### config.mk
export PLATFORM = asap7
export DESIGN_NAME = vpg_mode_sequencer
export DESIGN_NICKNAME = d
export VERILOG_FILES = /design/src/rtl/vpg_timing_pkg.sv /design/src/rtl/vpg_lock_sync.sv /design/src/rtl/vpg_mode_sequencer.sv
export SDC_FILE = /design/constraint.sdc
export NUM_CORES = 1
export LEC_CHECK = 0
export ABC_AREA = 1
export BUFFER_PORTS_ARGS = -buffer_cell BUFx2_ASAP7_75t_R
export CORE_ASPECT_RATIO = 0.6
export CORE_MARGIN = 1
export CORE_UTILIZATION = 55
export CORNER = BC
export CTS_BUF_LIST = BUFx4_ASAP7_75t_R BUFx8_ASAP7_75t_R
export CTS_CLUSTER_SIZE = 20
export DETAILED_ROUTE_END_ITERATION = 12
export GPL_TIMING_DRIVEN = 0
export MAX_ROUTING_LAYER = M5
export PLACE_DENSITY = 0.82
export SETUP_SLACK_MARGIN = 2.0
export SKIP_CTS_REPAIR_TIMING = 1
export SLEW_MARGIN = 15
export SYNTH_ARGS = -nofsm -noshare
export SYNTH_HDL_FRONTEND = slang
export SYNTH_SLANG_ARGS = --single-unit
### constraint.sdc
# times in ps, capacitances in fF
create_clock -name clk_50 -period 450 [get_ports clk_50]
set_clock_uncertainty 20 [all_clocks]
set_input_delay 0 -clock clk_50 [delete_from_list [all_inputs] [get_ports clk_50]]
set_output_delay 0 -clock clk_50 [all_outputs]
set_load 3 [all_outputs]
### src/rtl/vpg_timing_pkg.sv
// vpg_timing_pkg: mode codes, timing record and per-mode constant table for
// the video pattern generator. All values are zero-based counter terminals.
package vpg_timing_pkg;

    localparam logic [3:0] MODE_800X600  = 4'd0;
    localparam logic [3:0] MODE_640X480  = 4'd1;
    localparam logic [3:0] MODE_1024X768 = 4'd2;
    localparam logic [3:0] MODE_1280X720 = 4'd3;

    typedef struct packed {
        logic [11:0] h_total;
        logic [11:0] h_sync;
        logic [11:0] h_start;
        logic [11:0] h_end;
        logic [11:0] v_total;
        logic [11:0] v_sync;
        logic [11:0] v_start;
        logic [11:0] v_end;
    } vpg_timing_t;

    // Unknown codes fall back to the 640x480 entry, which every monitor accepts.
    function automatic vpg_timing_t timing_lookup(input logic [3:0] mode);
        vpg_timing_t t;
        case (mode)
            MODE_800X600:  t = '{12'd1055, 12'd127, 12'd212, 12'd1012,
                                12'd627,  12'd3,   12'd26,  12'd626};
            MODE_1024X768: t = '{12'd1343, 12'd135, 12'd292, 12'd1316,
                                12'd805,  12'd5,   12'd34,  12'd802};
            MODE_1280X720: t = '{12'd1649, 12'd39,  12'd256, 12'd1536,
                                12'd749,  12'd4,   12'd24,  12'd744};
            default:       t = '{12'd799,  12'd95,  12'd141, 12'd781,
                                12'd524,  12'd1,   12'd34,  12'd514};
        endcase
        return t;
    endfunction

    function automatic int unsigned max3(input int unsigned a,
                                         input int unsigned b,
                                         input int unsigned c);
        int unsigned m;
        m = (a > b) ? a : b;
        return (m > c) ? m : c;
    endfunction

endpackage

### src/rtl/vpg_lock_sync.sv
// vpg_lock_sync: 2-FF synchroniser for the asynchronous PLL lock plus a
// consecutive-lock counter; o_stable marks the LOCK_STABLE-th locked cycle.
module vpg_lock_sync #(
    parameter int unsigned LOCK_STABLE = 4096
) (
    input  logic i_clk,
    input  logic i_rst,
    input  logic i_lock_async,
    input  logic i_enable,
    output logic o_lock_sync,
    output logic o_stable
);

    localparam int unsigned     CW   = (LOCK_STABLE > 2) ? $clog2(LOCK_STABLE) : 1;
    localparam logic [CW-1:0]   LAST = CW'(LOCK_STABLE - 1);

    logic          r_meta;
    logic          r_sync;
    logic [CW-1:0] r_cnt;

    // Two-flop synchroniser for the lock input.
    always_ff @(posedge i_clk or posedge i_rst) begin
        if (i_rst) begin
            r_meta <= 1'b0;
            r_sync <= 1'b0;
        end else begin
            r_meta <= i_lock_async;
            r_sync <= r_meta;
        end
    end

    // Consecutive-lock counter: clears on lock loss or when disabled, saturates at LAST.
    always_ff @(posedge i_clk or posedge i_rst) begin
        if (i_rst) begin
            r_cnt <= '0;
        end else if (!i_enable || !r_sync) begin
            r_cnt <= '0;
        end else if (r_cnt != LAST) begin
            r_cnt <= r_cnt + 1'b1;
        end
    end

    assign o_lock_sync = r_sync;
    assign o_stable    = r_sync && (r_cnt == LAST);

endmodule

### src/rtl/vpg_mode_sequencer.sv
// vpg_mode_sequencer: blanks the generator, reprograms the pixel PLL, waits
// for stable lock, loads the new mode's timings and releases the generator.
// Optional feature macro: VPG_LOCK_TIMEOUT_EN (WAIT_LOCK watchdog + lock_err).
module vpg_mode_sequencer #(
    parameter logic [3:0]  DEFAULT_MODE = 4'd0,
    parameter int unsigned BLANK_CYCLES = 16,
    parameter int unsigned UNLOCK_WAIT  = 1024,
    parameter int unsigned LOCK_STABLE  = 4096,
    parameter int unsigned LOCK_TIMEOUT = 2500000
) (
    input  logic        clk_50,
    input  logic        reset,
    input  logic [3:0]  mode_req,
    input  logic        mode_req_valid,
    output logic        mode_req_ready,
    input  logic        pll_locked,
    output logic [3:0]  pll_mode,
    output logic        pll_mode_change,
    output logic        gen_reset,
    output logic [11:0] h_total,
    output logic [11:0] h_sync,
    output logic [11:0] h_start,
    output logic [11:0] h_end,
    output logic [11:0] v_total,
    output logic [11:0] v_sync,
    output logic [11:0] v_start,
    output logic [11:0] v_end,
    output logic [3:0]  active_mode,
    output logic        lock_err
);
    import vpg_timing_pkg::*;

    localparam logic [1:0] ST_BLANK  = 2'd0;
    localparam logic [1:0] ST_RECONF = 2'd1;
    localparam logic [1:0] ST_WAIT   = 2'd2;
    localparam logic [1:0] ST_RUN    = 2'd3;

    localparam int unsigned   CNT_MAX      = max3(BLANK_CYCLES, UNLOCK_WAIT, LOCK_TIMEOUT);
    localparam int unsigned   CNT_W        = (CNT_MAX > 2) ? $clog2(CNT_MAX) : 1;
    localparam logic [CNT_W-1:0] BLANK_LAST  = CNT_W'(BLANK_CYCLES - 1);
    localparam logic [CNT_W-1:0] UNLOCK_LAST = CNT_W'(UNLOCK_WAIT - 1);

    logic [1:0]       r_state;
    logic [CNT_W-1:0] r_cnt;
    logic [3:0]       r_target;
    logic [3:0]       r_pll_mode;
    logic             r_pll_change;
    logic             r_gen_reset;
    logic [3:0]       r_active;
    vpg_timing_t      r_timing;

    logic             w_lock_sync;
    logic             w_stable;
    logic             w_accept;
    logic             w_wd_expire;

    vpg_lock_sync #(
        .LOCK_STABLE (LOCK_STABLE)
    ) u_lock_sync (
        .i_clk        (clk_50),
        .i_rst        (reset),
        .i_lock_async (pll_locked),
        .i_enable     (r_state == ST_WAIT),
        .o_lock_sync  (w_lock_sync),
        .o_stable     (w_stable)
    );

    assign w_accept = mode_req_valid && (r_state == ST_RUN);

`ifdef VPG_LOCK_TIMEOUT_EN
    localparam logic [CNT_W-1:0] TIMEOUT_LAST = CNT_W'(LOCK_TIMEOUT - 1);
    logic r_lock_err;

    // r_cnt doubles as the watchdog in WAIT_LOCK; it is zero on every entry.
    assign w_wd_expire = (r_state == ST_WAIT) && !w_stable && (r_cnt == TIMEOUT_LAST);

    // Sticky lock-timeout flag, cleared only by reset.
    always_ff @(posedge clk_50 or posedge reset) begin
        if (reset) begin
            r_lock_err <= 1'b0;
        end else if (w_wd_expire) begin
            r_lock_err <= 1'b1;
        end
    end

    assign lock_err = r_lock_err;
`else
    assign w_wd_expire = 1'b0;
    assign lock_err    = 1'b0;
`endif

    // Mode-change sequencer FSM with PLL handshake and timing registers.
    always_ff @(posedge clk_50 or posedge reset) begin
        if (reset) begin
            r_state      <= ST_BLANK;
            r_cnt        <= '0;
            r_target     <= DEFAULT_MODE;
            r_pll_mode   <= DEFAULT_MODE;
            r_pll_change <= 1'b0;
            r_gen_reset  <= 1'b1;
            r_active     <= DEFAULT_MODE;
            r_timing     <= timing_lookup(DEFAULT_MODE);
        end else begin
            r_pll_change <= 1'b0;
            case (r_state)
                ST_BLANK: begin
                    r_gen_reset <= 1'b1;
                    if (r_cnt == BLANK_LAST) begin
                        r_pll_mode   <= r_target;
                        r_pll_change <= 1'b1;
                        r_cnt        <= '0;
                        r_state      <= ST_RECONF;
                    end else begin
                        r_cnt <= r_cnt + 1'b1;
                    end
                end
                ST_RECONF: begin
                    if (r_cnt == UNLOCK_LAST) begin
                        r_cnt   <= '0;
                        r_state <= ST_WAIT;
                    end else begin
                        r_cnt <= r_cnt + 1'b1;
                    end
                end
                ST_WAIT: begin
                    if (w_stable) begin
                        r_timing <= timing_lookup(r_target);
                        r_active <= r_target;
                        r_cnt    <= '0;
                        r_state  <= ST_RUN;
                    end else if (w_wd_expire) begin
                        r_cnt   <= '0;
                        r_state <= ST_BLANK;
                    end else begin
`ifdef VPG_LOCK_TIMEOUT_EN
                        r_cnt <= r_cnt + 1'b1;
`else
                        r_cnt <= '0;
`endif
                    end
                end
                ST_RUN: begin
                    // Release lags the timing load by one cycle; a request beats lock loss.
                    r_gen_reset <= 1'b0;
                    if (w_accept && (mode_req != r_active)) begin
                        r_target    <= mode_req;
                        r_gen_reset <= 1'b1;
                        r_state     <= ST_BLANK;
                    end else if (!w_lock_sync) begin
                        r_gen_reset <= 1'b1;
                        r_state     <= ST_WAIT;
                    end
                end
                default: begin
                    r_state <= ST_BLANK;
                end
            endcase
        end
    end

    assign mode_req_ready  = (r_state == ST_RUN);
    assign pll_mode        = r_pll_mode;
    assign pll_mode_change = r_pll_change;
    assign gen_reset       = r_gen_reset;
    assign active_mode     = r_active;
    assign h_total         = r_timing.h_total;
    assign h_sync          = r_timing.h_sync;
    assign h_start         = r_timing.h_start;
    assign h_end           = r_timing.h_end;
    assign v_total         = r_timing.v_total;
    assign v_sync          = r_timing.v_sync;
    assign v_start         = r_timing.v_start;
    assign v_end           = r_timing.v_end;

endmodule

==> impl_results.md, run 1 <==
- Status: finished, final reports clean
- Origin of the critical flop-to-flop path: r_cnt[0]
- Sequential area share after synthesis: just under 40%
- Post-DP HPWL: 1.00 mm
- ANT nets after route: 0
- Critical Path Sink Type: flip-flop
- Synth top area share: 38.8%
- CTS tree: done
- Reg-to-reg slack, setup: 193 ps
- Area Growth Syn to Fin: 24.8%
- Clk buf depth: 2
- Die height: 10.4 um
- DRT Wirelength: 1.26 mm
- First-pass GRT wire length: between 1.5 and 2 mm
- Cell taking the most area after synthesis: DFFASRHQNx1
- Switching power: 110 uW
- Detailed Route Iter0 Violations: 121
- Syn avg cell area: about 0.13 um2
- Worst Reg-to-Reg Cells: 8
- Clk root buf: BUFx4
- Flop pwr share: 39.8%
- DIE AREA: 166 um2
- # IOs: about 120
- Worst Hold Path Cells: 7
- Smallest hold slack: roughly 2.8 ps
- P_int: 211 uW
- YS warnings: 1
- Router iterations before antenna repair: 4
- Vias in the first global route: 4078
- Fin crit period: 257 ps
- Power per cell area: 4000 nW/um2
- Clock net sink count: 66
- Count leader, synth: BUFx2
- Ys flop type: DFFASRHQNx1
- Min-delay src: mode_req_valid
- HP Class: in -> reg
- Reg clk slew, reported paths: roughly 17 ps
- Worst-Skew Late Latency: 46 ps
- H-tree levels: 3
- Crit path cell chain: NOR2x2 -> AND2x4 -> NAND2x1 -> NOR2x1 -> AOI21x1 -> NOR2x2 -> BUFx12f -> NOR2x2
- Mapped Area: 64.4 um2
- Remaining routing DRC violations: 0
- Setup-failing EPs final: 0
- Fin. Hold Viols: 0
- Flops & latches, synth: 66
- Vias: 4670
- Synth Instances: 497
- NumNets Final: between 700 and 800
- Yosys cell types: 35
- Combinational group share of total power: 13.3%
- Ant diodes: 0
- CP max FO: 10
- Chip width: around 16 um
- Worst Hold Endpoint: r_state[1]
- FF-to-FF End: r_cnt[7]
- VDD IR max: between 1.5 and 2 mV
- LEAKAGE: 44.6 nW
- Gpl congestion: 0.607
- Global-route usage over all layers: about an eighth
- Clock share of power: 46.9%
- Final Max Slew Viols: 0
- Async S/R FF share, synth: 100%
- Via density: 5.94
- Number of fill cells: around 600
- Placement Rows: 30
- # port buffers: a little over 70
- Element type at the critical path start: flip-flop
- Finished Core Util: 71.2%
- Max-Cap Viols: 0
- RSZ-0062 raised after global routing: no
- Top cells by count, synth: BUFx2 (85), DFFASRHQNx1 (66), NOR2x1 (63), INVx1 (57), NAND2x1 (49)
- Global route overflow: 0
- Fmax: 3890 MHz
- Critical-path top delay cell: DFFASRHQNx1
- WS Path Type: reg -> reg
- Share of post-route cells with drive strength above 1: 39.4%
- Worst slew pin tran: 114 ps
- CTS Buf Count: 9
- Design Power: 322 uW
- Crit-path most repeated cell: NOR2x2
- Required time of the critical path: 463 ps
- Relative slew slack: 64.5%
- Largest net degree at the start of global routing: 35
- Setup TNS Final: 0 ps
- Initial Utilization: 57.1%
- Core ar.: around 110 um2
- WL per Instance: 1.60 um
- CP arrival: 270 ps
- Sw Ratio: 34.3%
- Critical Path Max Stage Delay: ~55 ps
- Final Cycle Share: between 50 and 60%
- Synth area leaders: DFFASRHQNx1 (39%), BUFx2 (9.6%), NOR2x1 (8.6%), NAND2x1 (6.7%), INVx1 (3.9%)
-- power by group through the flow --
stage	clock network [mW]	logic [mW]	registers, mW
final	0.151	0.0428	0.128
after global placement	0	0.0349	0.132
after CTS	0.153	0.0365	0.128
after floorplan	0	0.0322	0.132
after global routing	0.159	0.0451	0.128
after detailed placement	0	0.0365	0.132
-- cells in the final DEF, fill, tap and decap left out, drive strengths merged --
cell       netlist  layout
BUF             91     208
NOR2            78      78
TIEHI            1      73
DFFASRHQN       66      66
INV             60      65
NAND2           54      54
TIELO            1      36
AO21            24      24
OAI21           21      21
AND2            16      16
AND3            15      15
AOI21           13      13
XOR2            13      13
XNOR2            9       9
OA21             6       6
OR4              6       6
NAND3            5       5
AND4             5       5
NOR3             4       4
AOI22            3       3
OR3              2       2
OR2              2       2
AO32             1       1
OR5              1       1
-- state kept, by name, summed over array words and instances, names as in the netlist, 2 cells and up --
register / cells
active_mode: 4
h_end: 3
h_start: 2
h_total: 5
pll_mode: 4
r_cnt: 22
r_state: 2
r_target: 4
u_lock_sync.r_cnt: 12
v_end: 3
-- stage by stage --
| step | instance area (um2) | cells | setup slack, ps |
|---|---|---|---|
| after floorplan | 69.1 | 604 | 219 |
| after global placement | 76.1 | 736 | 190 |
| after detailed placement | 76.4 | 737 | 199 |
| after CTS | 78.0 | 753 | 197 |
| after global routing | 80.4 | 786 | 186 |
| final | 80.4 | 786 | 193 |
-- logic make-up (layout without fill, tap and decap cells) --
| kind of cell | Yosys count | count (layout) | synth area share (%) |
|---|---|---|---|
| AND/OR/NAND/NOR | 188 | 188 | 29.0 |
| XOR/XNOR | 22 | 22 | 5.48 |
| AO/OA/AOI/OAI | 68 | 68 | 11.2 |
| other | 2 | 109 | 0.136 |
| buffers and inverters | 151 | 273 | 15.3 |
| flip-flops | 66 | 66 | 38.8 |
-- final cells by class --
type | count | area (um2) | area share, %
multi-input cells | 278 | 29.4 | 36.6
flip-flops and latches | 66 | 25.0 | 31.1
repair buffers | 106 | 7.98 | 9.92
plain buffers | 91 | 7.19 | 8.94
tie cells | 109 | 4.77 | 5.93
inverters | 60 | 2.70 | 3.36
well taps | 60 | 1.75 | 2.18
clock buffers | 11 | 1.20 | 1.49
clock inverters | 5 | 0.350 | 0.435
-- layer usage --
metal | vias to the layer above | GRT usage [%] | routed length, um
M2 | 2477 | 23.8 | 499
M7 | - | - | 0
M6 | 0 | - | 0
M5 | 0 | 2.88 | 47
M1 | 1803 | - | -
M3 | 319 | 15.4 | 555
M4 | 71 | 3.20 | 155
-- worst max-delay path: cells and delay by family, from the launching register on --
family / cells / cell delay, ps
AOI/OAI and AO/OA: 1 / 31
buffers and inverters: 1 / 26
DFF: 1 / 55
and+or+nand+nor: 6 / 104
-- worst max-delay path by stage --
stage	start	endpoint	slack [ps]
floorplan	r_cnt[0]	r_cnt[0]	219
global placement	reset	h_end[5]	190
detailed placement	r_cnt[0]	r_cnt[7]	199
CTS	r_cnt[0]	r_cnt[5]	197
global route	r_state[1]	r_cnt[7]	186
finish	r_cnt[0]	r_cnt[7]	193
(Power assumes the default switching activity.)
==> inputs of run 2 (changes only) <==
- CORE_UTILIZATION: 55 -> 51
- PLACE_DENSITY: 0.82 -> 0.8
- clock period: 450 -> 207 ps (I/O delays scaled with it)
==> impl_results.md, run 2 (same netlist as run 1, synthesis figures left out) <==
- Status: finished with violations
- Violated checks: negative setup slack
- Core ar.: 121 um2
- Fmax: about 4400 MHz
- Origin of the critical flop-to-flop path: r_state[1]
- Crit path cell chain: BUFx3 -> NOR2x2 -> INVx2 -> OR4x2 -> BUFx6f -> NOR2x2 -> NAND2x1 -> NAND2x1
- Gpl congestion: between 0.6 and 0.7
- Detailed Route Iter0 Violations: 72
- Reg clk slew, reported paths: 18 ps
- H-tree levels: 3
- Flop pwr share: 38.2%
- Share of post-route cells with drive strength above 1: between 40% and 50%
- Ant diodes: 0
- ANT nets after route: 0
- Commonest non-fill, non-tap cell in the layout: BUFx2
- Number of fill cells: about 560
- Largest net degree at the start of global routing: 26
- Top reg by flops: r_cnt
- CTS tree: done
- RSZ-0062 raised after global routing: yes
- WL per Instance: 1.77 um
- Fin crit period: between 200 and 250 ps
- Final Cycle Share: 110%
- Worst-Skew Late Latency: 47 ps
- CP arrival: around 240 ps
- Initial Utilization: 53.2%
- Worst Hold Endpoint: u_lock_sync.r_meta
- Area of the multi-input gates: roughly 30 um2
- Clock share of power: 48.2%
- Required time of the critical path: 221 ps
- Global-route usage over all layers: a little under an eighth
- Clock net sink count: between 60 and 70
- Max-Cap Viols: 0
- Clk buf depth: 2
- NumNets Final: 790
- DIE AREA: 177 um2
- # port buffers: 72
- Worst slew pin tran: 77.2 ps
- Power per cell area: 8250 nW/um2
- Chip width: around 17 um
- FF-to-FF End: h_total[6]
- # IOs: 116
- Fin. Hold Viols: 0
- Vias: between 5000 and 6000
- P_int: 484 uW
- Post-DP HPWL: between 1 and 1.5 mm
- WS Path Type: reg -> reg
- Leading cell types in the layout, fill and taps excluded: BUFx2 (188), TIEHIx1 (73), DFFASRHQNx1 (66)
- Min-delay src: pll_locked
- Largest register FFs: 22
- Critical Path Max Stage Delay: 57 ps
- First-pass GRT wire length: 2.01 mm
- Switching power: 244 uW
- Critical-path top delay cell: DFFASRHQNx1
- Design Power: 729 uW
- CTS Buf Count: 9
- Die height: 10.7 um
- Final worst slack: -20.6 ps
- Remaining routing DRC violations: 0
- CP Buf/Inv Count: 3
- Relative slew slack: 75.9%
- HP Class: in -> reg
- Worst Reg-to-Reg Cells: 8
- Setup TNS Final: -754 ps
- Setup-failing EPs final: 56
- Area Growth Syn to Fin: 37.1%
- Finished Core Util: approximately 73%
- Clk root buf: BUFx4
- Via density: 6.02
- Global route overflow: 0
- Sequential cell area: 25.0 um2
- LEAKAGE: 57.6 nW
- Sw Ratio: 33.5%
- Critical Path Sink Type: flip-flop
- Final Max Slew Viols: 0
- Combinational group share of total power: a little over an eighth
- VDD IR max: between 3 and 4 mV
- Element type at the critical path start: flip-flop
- Reg-to-reg slack, setup: -21 ps
- Worst Hold Path Cells: 7
- DRT Wirelength: 1.50 mm
- CP delay by family, top: simple AND/OR/NAND/NOR gates
- Vias in the first global route: around 4200
- CP max FO: 6
- Placement Rows: 31
- Router iterations before antenna repair: 3
## run 2: cell count changes in the layout (fill, tap and decap cells not counted), sizes merged
cell	before	now
NAND2	54	55
INV	65	64
BUF	208	269
## run 2: layer usage
layer | up-vias | track usage [%] | share of wire, % | wire length [um]
M1 | 1926 | - | - | -
M2 | 2718 | 21.9 | 35 | 532
M5 | 0 | 3.32 | 4.3 | 64
M4 | 89 | 3.19 | 13 | 198
M3 | 377 | 15.6 | 47 | 708
M6 | 0 | - | 0 | 0
M7 | - | - | 0 | 0
## run 2: power groups by stage
stage	clock network, mW	registers [mW]	logic [mW]
after detailed placement	0	0.287	0.0821
after global placement	0	0.287	0.0760
after global routing	0.367	0.278	0.104
after floorplan	0	0.287	0.0700
final	0.351	0.279	0.0986
after CTS	0.352	0.279	0.0822
## run 2: area by class of cell
| cell class | instances | share of cell area, % |
|---|---|---|
| multi-input combinational | 279 | 34.5 |
| sequential | 66 | 28.3 |
| timing repair buffer | 166 | 16.0 |
| buffer | 91 | 8.70 |
| tie | 109 | 5.40 |
| inverter | 60 | 3.12 |
| tap | 62 | 2.05 |
| clock buffer | 12 | 1.55 |
| clock inverter | 4 | 0.347 |
## run 2: how the worst max path moves through the flow
stage	start	slack (ps)	depth (start not counted)	endpoint
finish	r_state[1]	-21	8	h_total[6]
global route	r_cnt[0]	-26	9	r_cnt[15]
CTS	r_cnt[0]	-46	8	r_cnt[4]
detailed placement	r_cnt[0]	-43	8	r_cnt[6]
global placement	reset	-54	2	h_end[5]
floorplan	r_cnt[0]	-22	9	r_cnt[0]
## run 2: worst register-to-register path, delay by kind of cell, from the launching register on
kind          cells  stage delay, ps
simple gates      5              84
flops             1              57
buf+inv           3              53
## run 2: metrics by stage
step	worst slack, ps	instance area (um2)	hold slack (ps)	instances
floorplan	-21.6	69.3	-30.0	604
global placement	-54.3	76.4	-18.8	738
detailed placement	-42.9	77.0	-18.6	740
CTS	-45.6	78.7	-69.9	756
global route	-25.7	88.3	1.78	849
finish	-20.6	88.3	2.34	849
==> inputs of run 3 (changes only) <==
- CELL_PAD_IN_SITES_DETAIL_PLACEMENT: unset -> 0
- CELL_PAD_IN_SITES_GLOBAL_PLACEMENT: unset -> 1
- CORE_MARGIN: 1 -> 2.5
- CORE_UTILIZATION: 51 -> 40
- PLACE_DENSITY: 0.8 -> unset
- PLACE_DENSITY_LB_ADDON: unset -> 0.1
==> impl_results.md, run 3 (same netlist as run 1, synthesis figures left out) <==
- Largest net degree at the start of global routing: 30
- Global route overflow: 0
- Element type at the critical path start: flip-flop
- WS Path Type: reg -> reg
- Commonest non-fill, non-tap cell in the layout: BUFx2
- Worst slew pin tran: 63.7 ps
- CTS tree: done
- Worst Hold Path Cells: 7
- Final instance count without filler cells: 854
- Largest register FFs: 22
- Origin of the critical flop-to-flop path: r_cnt[20]
- Area Growth Syn to Fin: 37.1%
- Leading cell types in the layout, fill and taps excluded: BUFx2 (188), TIEHIx1 (73), DFFASRHQNx1 (66)
- CTS Buf Count: 9
- Finished Core Util: 57.3%
- CP arrival: 248 ps
- Detailed Route Iter0 Violations: 99
- VDD IR max: 3.33 mV
- Chip width: about 21 um
- Ant diodes: 0
- H-tree levels: 3
- Worst Hold Endpoint: u_lock_sync.r_meta
- Max-Cap Viols: 0
- Die height: 14.8 um
- Crit path from: r_cnt[20]
- Clk buf depth: 2
- Gpl congestion: approximately 0.58
- Required time of the critical path: 221 ps
- Router iterations before antenna repair: 4
- Fin. Hold Viols: 0
- LEAKAGE: 57.1 nW
- ANT nets after route: 0
- NumNets Final: roughly 790
- Vias in the first global route: 3986
- Initial Utilization: 41.8%
- Via density: 5.69
- Clk root buf: BUFx4
- Fin crit period: approximately 230 ps
- DRT Wirelength: 1.57 mm
- Fmax: about 4300 MHz
- Post-DP HPWL: between 1 and 1.5 mm
- WL per Instance: ~1.8 um
- Status: finished with violations
- RSZ-0062 raised after global routing: yes
- First-pass GRT wire length: 2.25 mm
- Worst Reg-to-Reg Cells: 10
- Worst-Skew Late Latency: 48 ps
- Setup-failing EPs final: 52
- Violated checks: negative setup slack
- Remaining routing DRC violations: 0
- Reg clk slew, reported paths: 17 ps
- # IOs: 116
- DP Worst Slack: -41.4 ps
- P_int: 472 uW
- DIE AREA: 317 um2
- FF-to-FF End: r_cnt[11]
- Final Max Slew Viols: 0
- Placed cell area: just under 80 um2
- Sw Ratio: 34.1%
- Min-delay src: pll_locked
- Top reg by flops: r_cnt
- Vias: ~5000
- Final Cycle Share: 113%
- Placement Rows: 35
- Post-route cell area: 88.3 um2
- Critical Path Sink Type: flip-flop
- HP Class: in -> reg
- Core ar.: roughly 150 um2
- # port buffers: slightly above 70
- Global-route usage over all layers: slightly above 7%
- Flop pwr share: between 30% and 40%
- Setup TNS Final: -724 ps
- Relative slew slack: 80.1%
- Final worst slack: -27.0 ps
- Placed cell count: 748
- Switching power: 245 uW
- Clock net sink count: 66
- Clock share of power: 47.4%
- Combinational group share of total power: 13.8%
- Reg-to-reg slack, setup: -27 ps
- CP max FO: 7
- Share of post-route cells with drive strength above 1: 46.0%
- Power per cell area: between 8000 and 9000 nW/um2
run 3: cell count changes in the layout (fill, tap and decap cells not counted), sizes merged:
| cell | before | now |
|---|---|---|
| INV | 64 | 65 |
| NAND2 | 55 | 54 |
| BUF | 269 | 266 |
run 3: power by group through the flow:
stage	clock network (mW)	logic (mW)	registers, mW
6_report	0.340	0.0986	0.279
3_3_place_gp	0	0.0766	0.287
5_1_grt	0.361	0.105	0.278
3_5_place_dp	0	0.0822	0.287
2_1_floorplan	0	0.0700	0.287
4_1_cts	0.349	0.0823	0.279
run 3: metrics by stage:
stage / hold slack, ps / power (mW)
final: 2.15 / 0.717
after floorplan: -30.0 / 0.357
after CTS: -71.9 / 0.709
after global routing: 2.36 / 0.745
after global placement: -18.9 / 0.364
after detailed placement: -18.7 / 0.369
run 3: final cells by class:
cell class / instances / area (um2)
clock buffers: 11 / 1.27
inverters: 60 / 2.77
tie cells: 109 / 4.77
clock inverters: 5 / 0.335
multi-input cells: 278 / 30.4
well taps: 70 / 2.04
repair buffers: 164 / 14.0
fillers: 884 / 65.8
plain buffers: 91 / 7.68
flip-flops and latches: 66 / 25.0
run 3: worst max-delay path: stages (launching register included):
cell and delay, ps:
DFFASRHQNx1 52, NAND2x1 23, INVx3 8, NAND2x2 10
NOR2x2 11, NAND2x2 12, OAI21x1 14, NAND2x2 15
NOR2x2 20, BUFx6f 24, NOR2x2 7
run 3: worst max path at each step:
stage / slack, ps / endpoint / cells after the start
after floorplan: -22 / r_cnt[0] / 9
after global placement: -58 / h_end[5] / 2
after detailed placement: -41 / r_cnt[4] / 7
after CTS: -44 / r_cnt[6] / 7
after global routing: -34 / r_cnt[10] / 10
final: -27 / r_cnt[11] / 10
run 3: layer usage:
layer  wire length [um]  track usage (%)  vias up  share of wire (%)
M1                    -                -     1918                  -
M2                  674             13.7     2606                 43
M3                  677             9.33      260                 43
M4                  171             2.98       76                 11
M5                   51             1.32        0                3.2
M6                    0                -        0                  0
M7                    0                -        -                  0
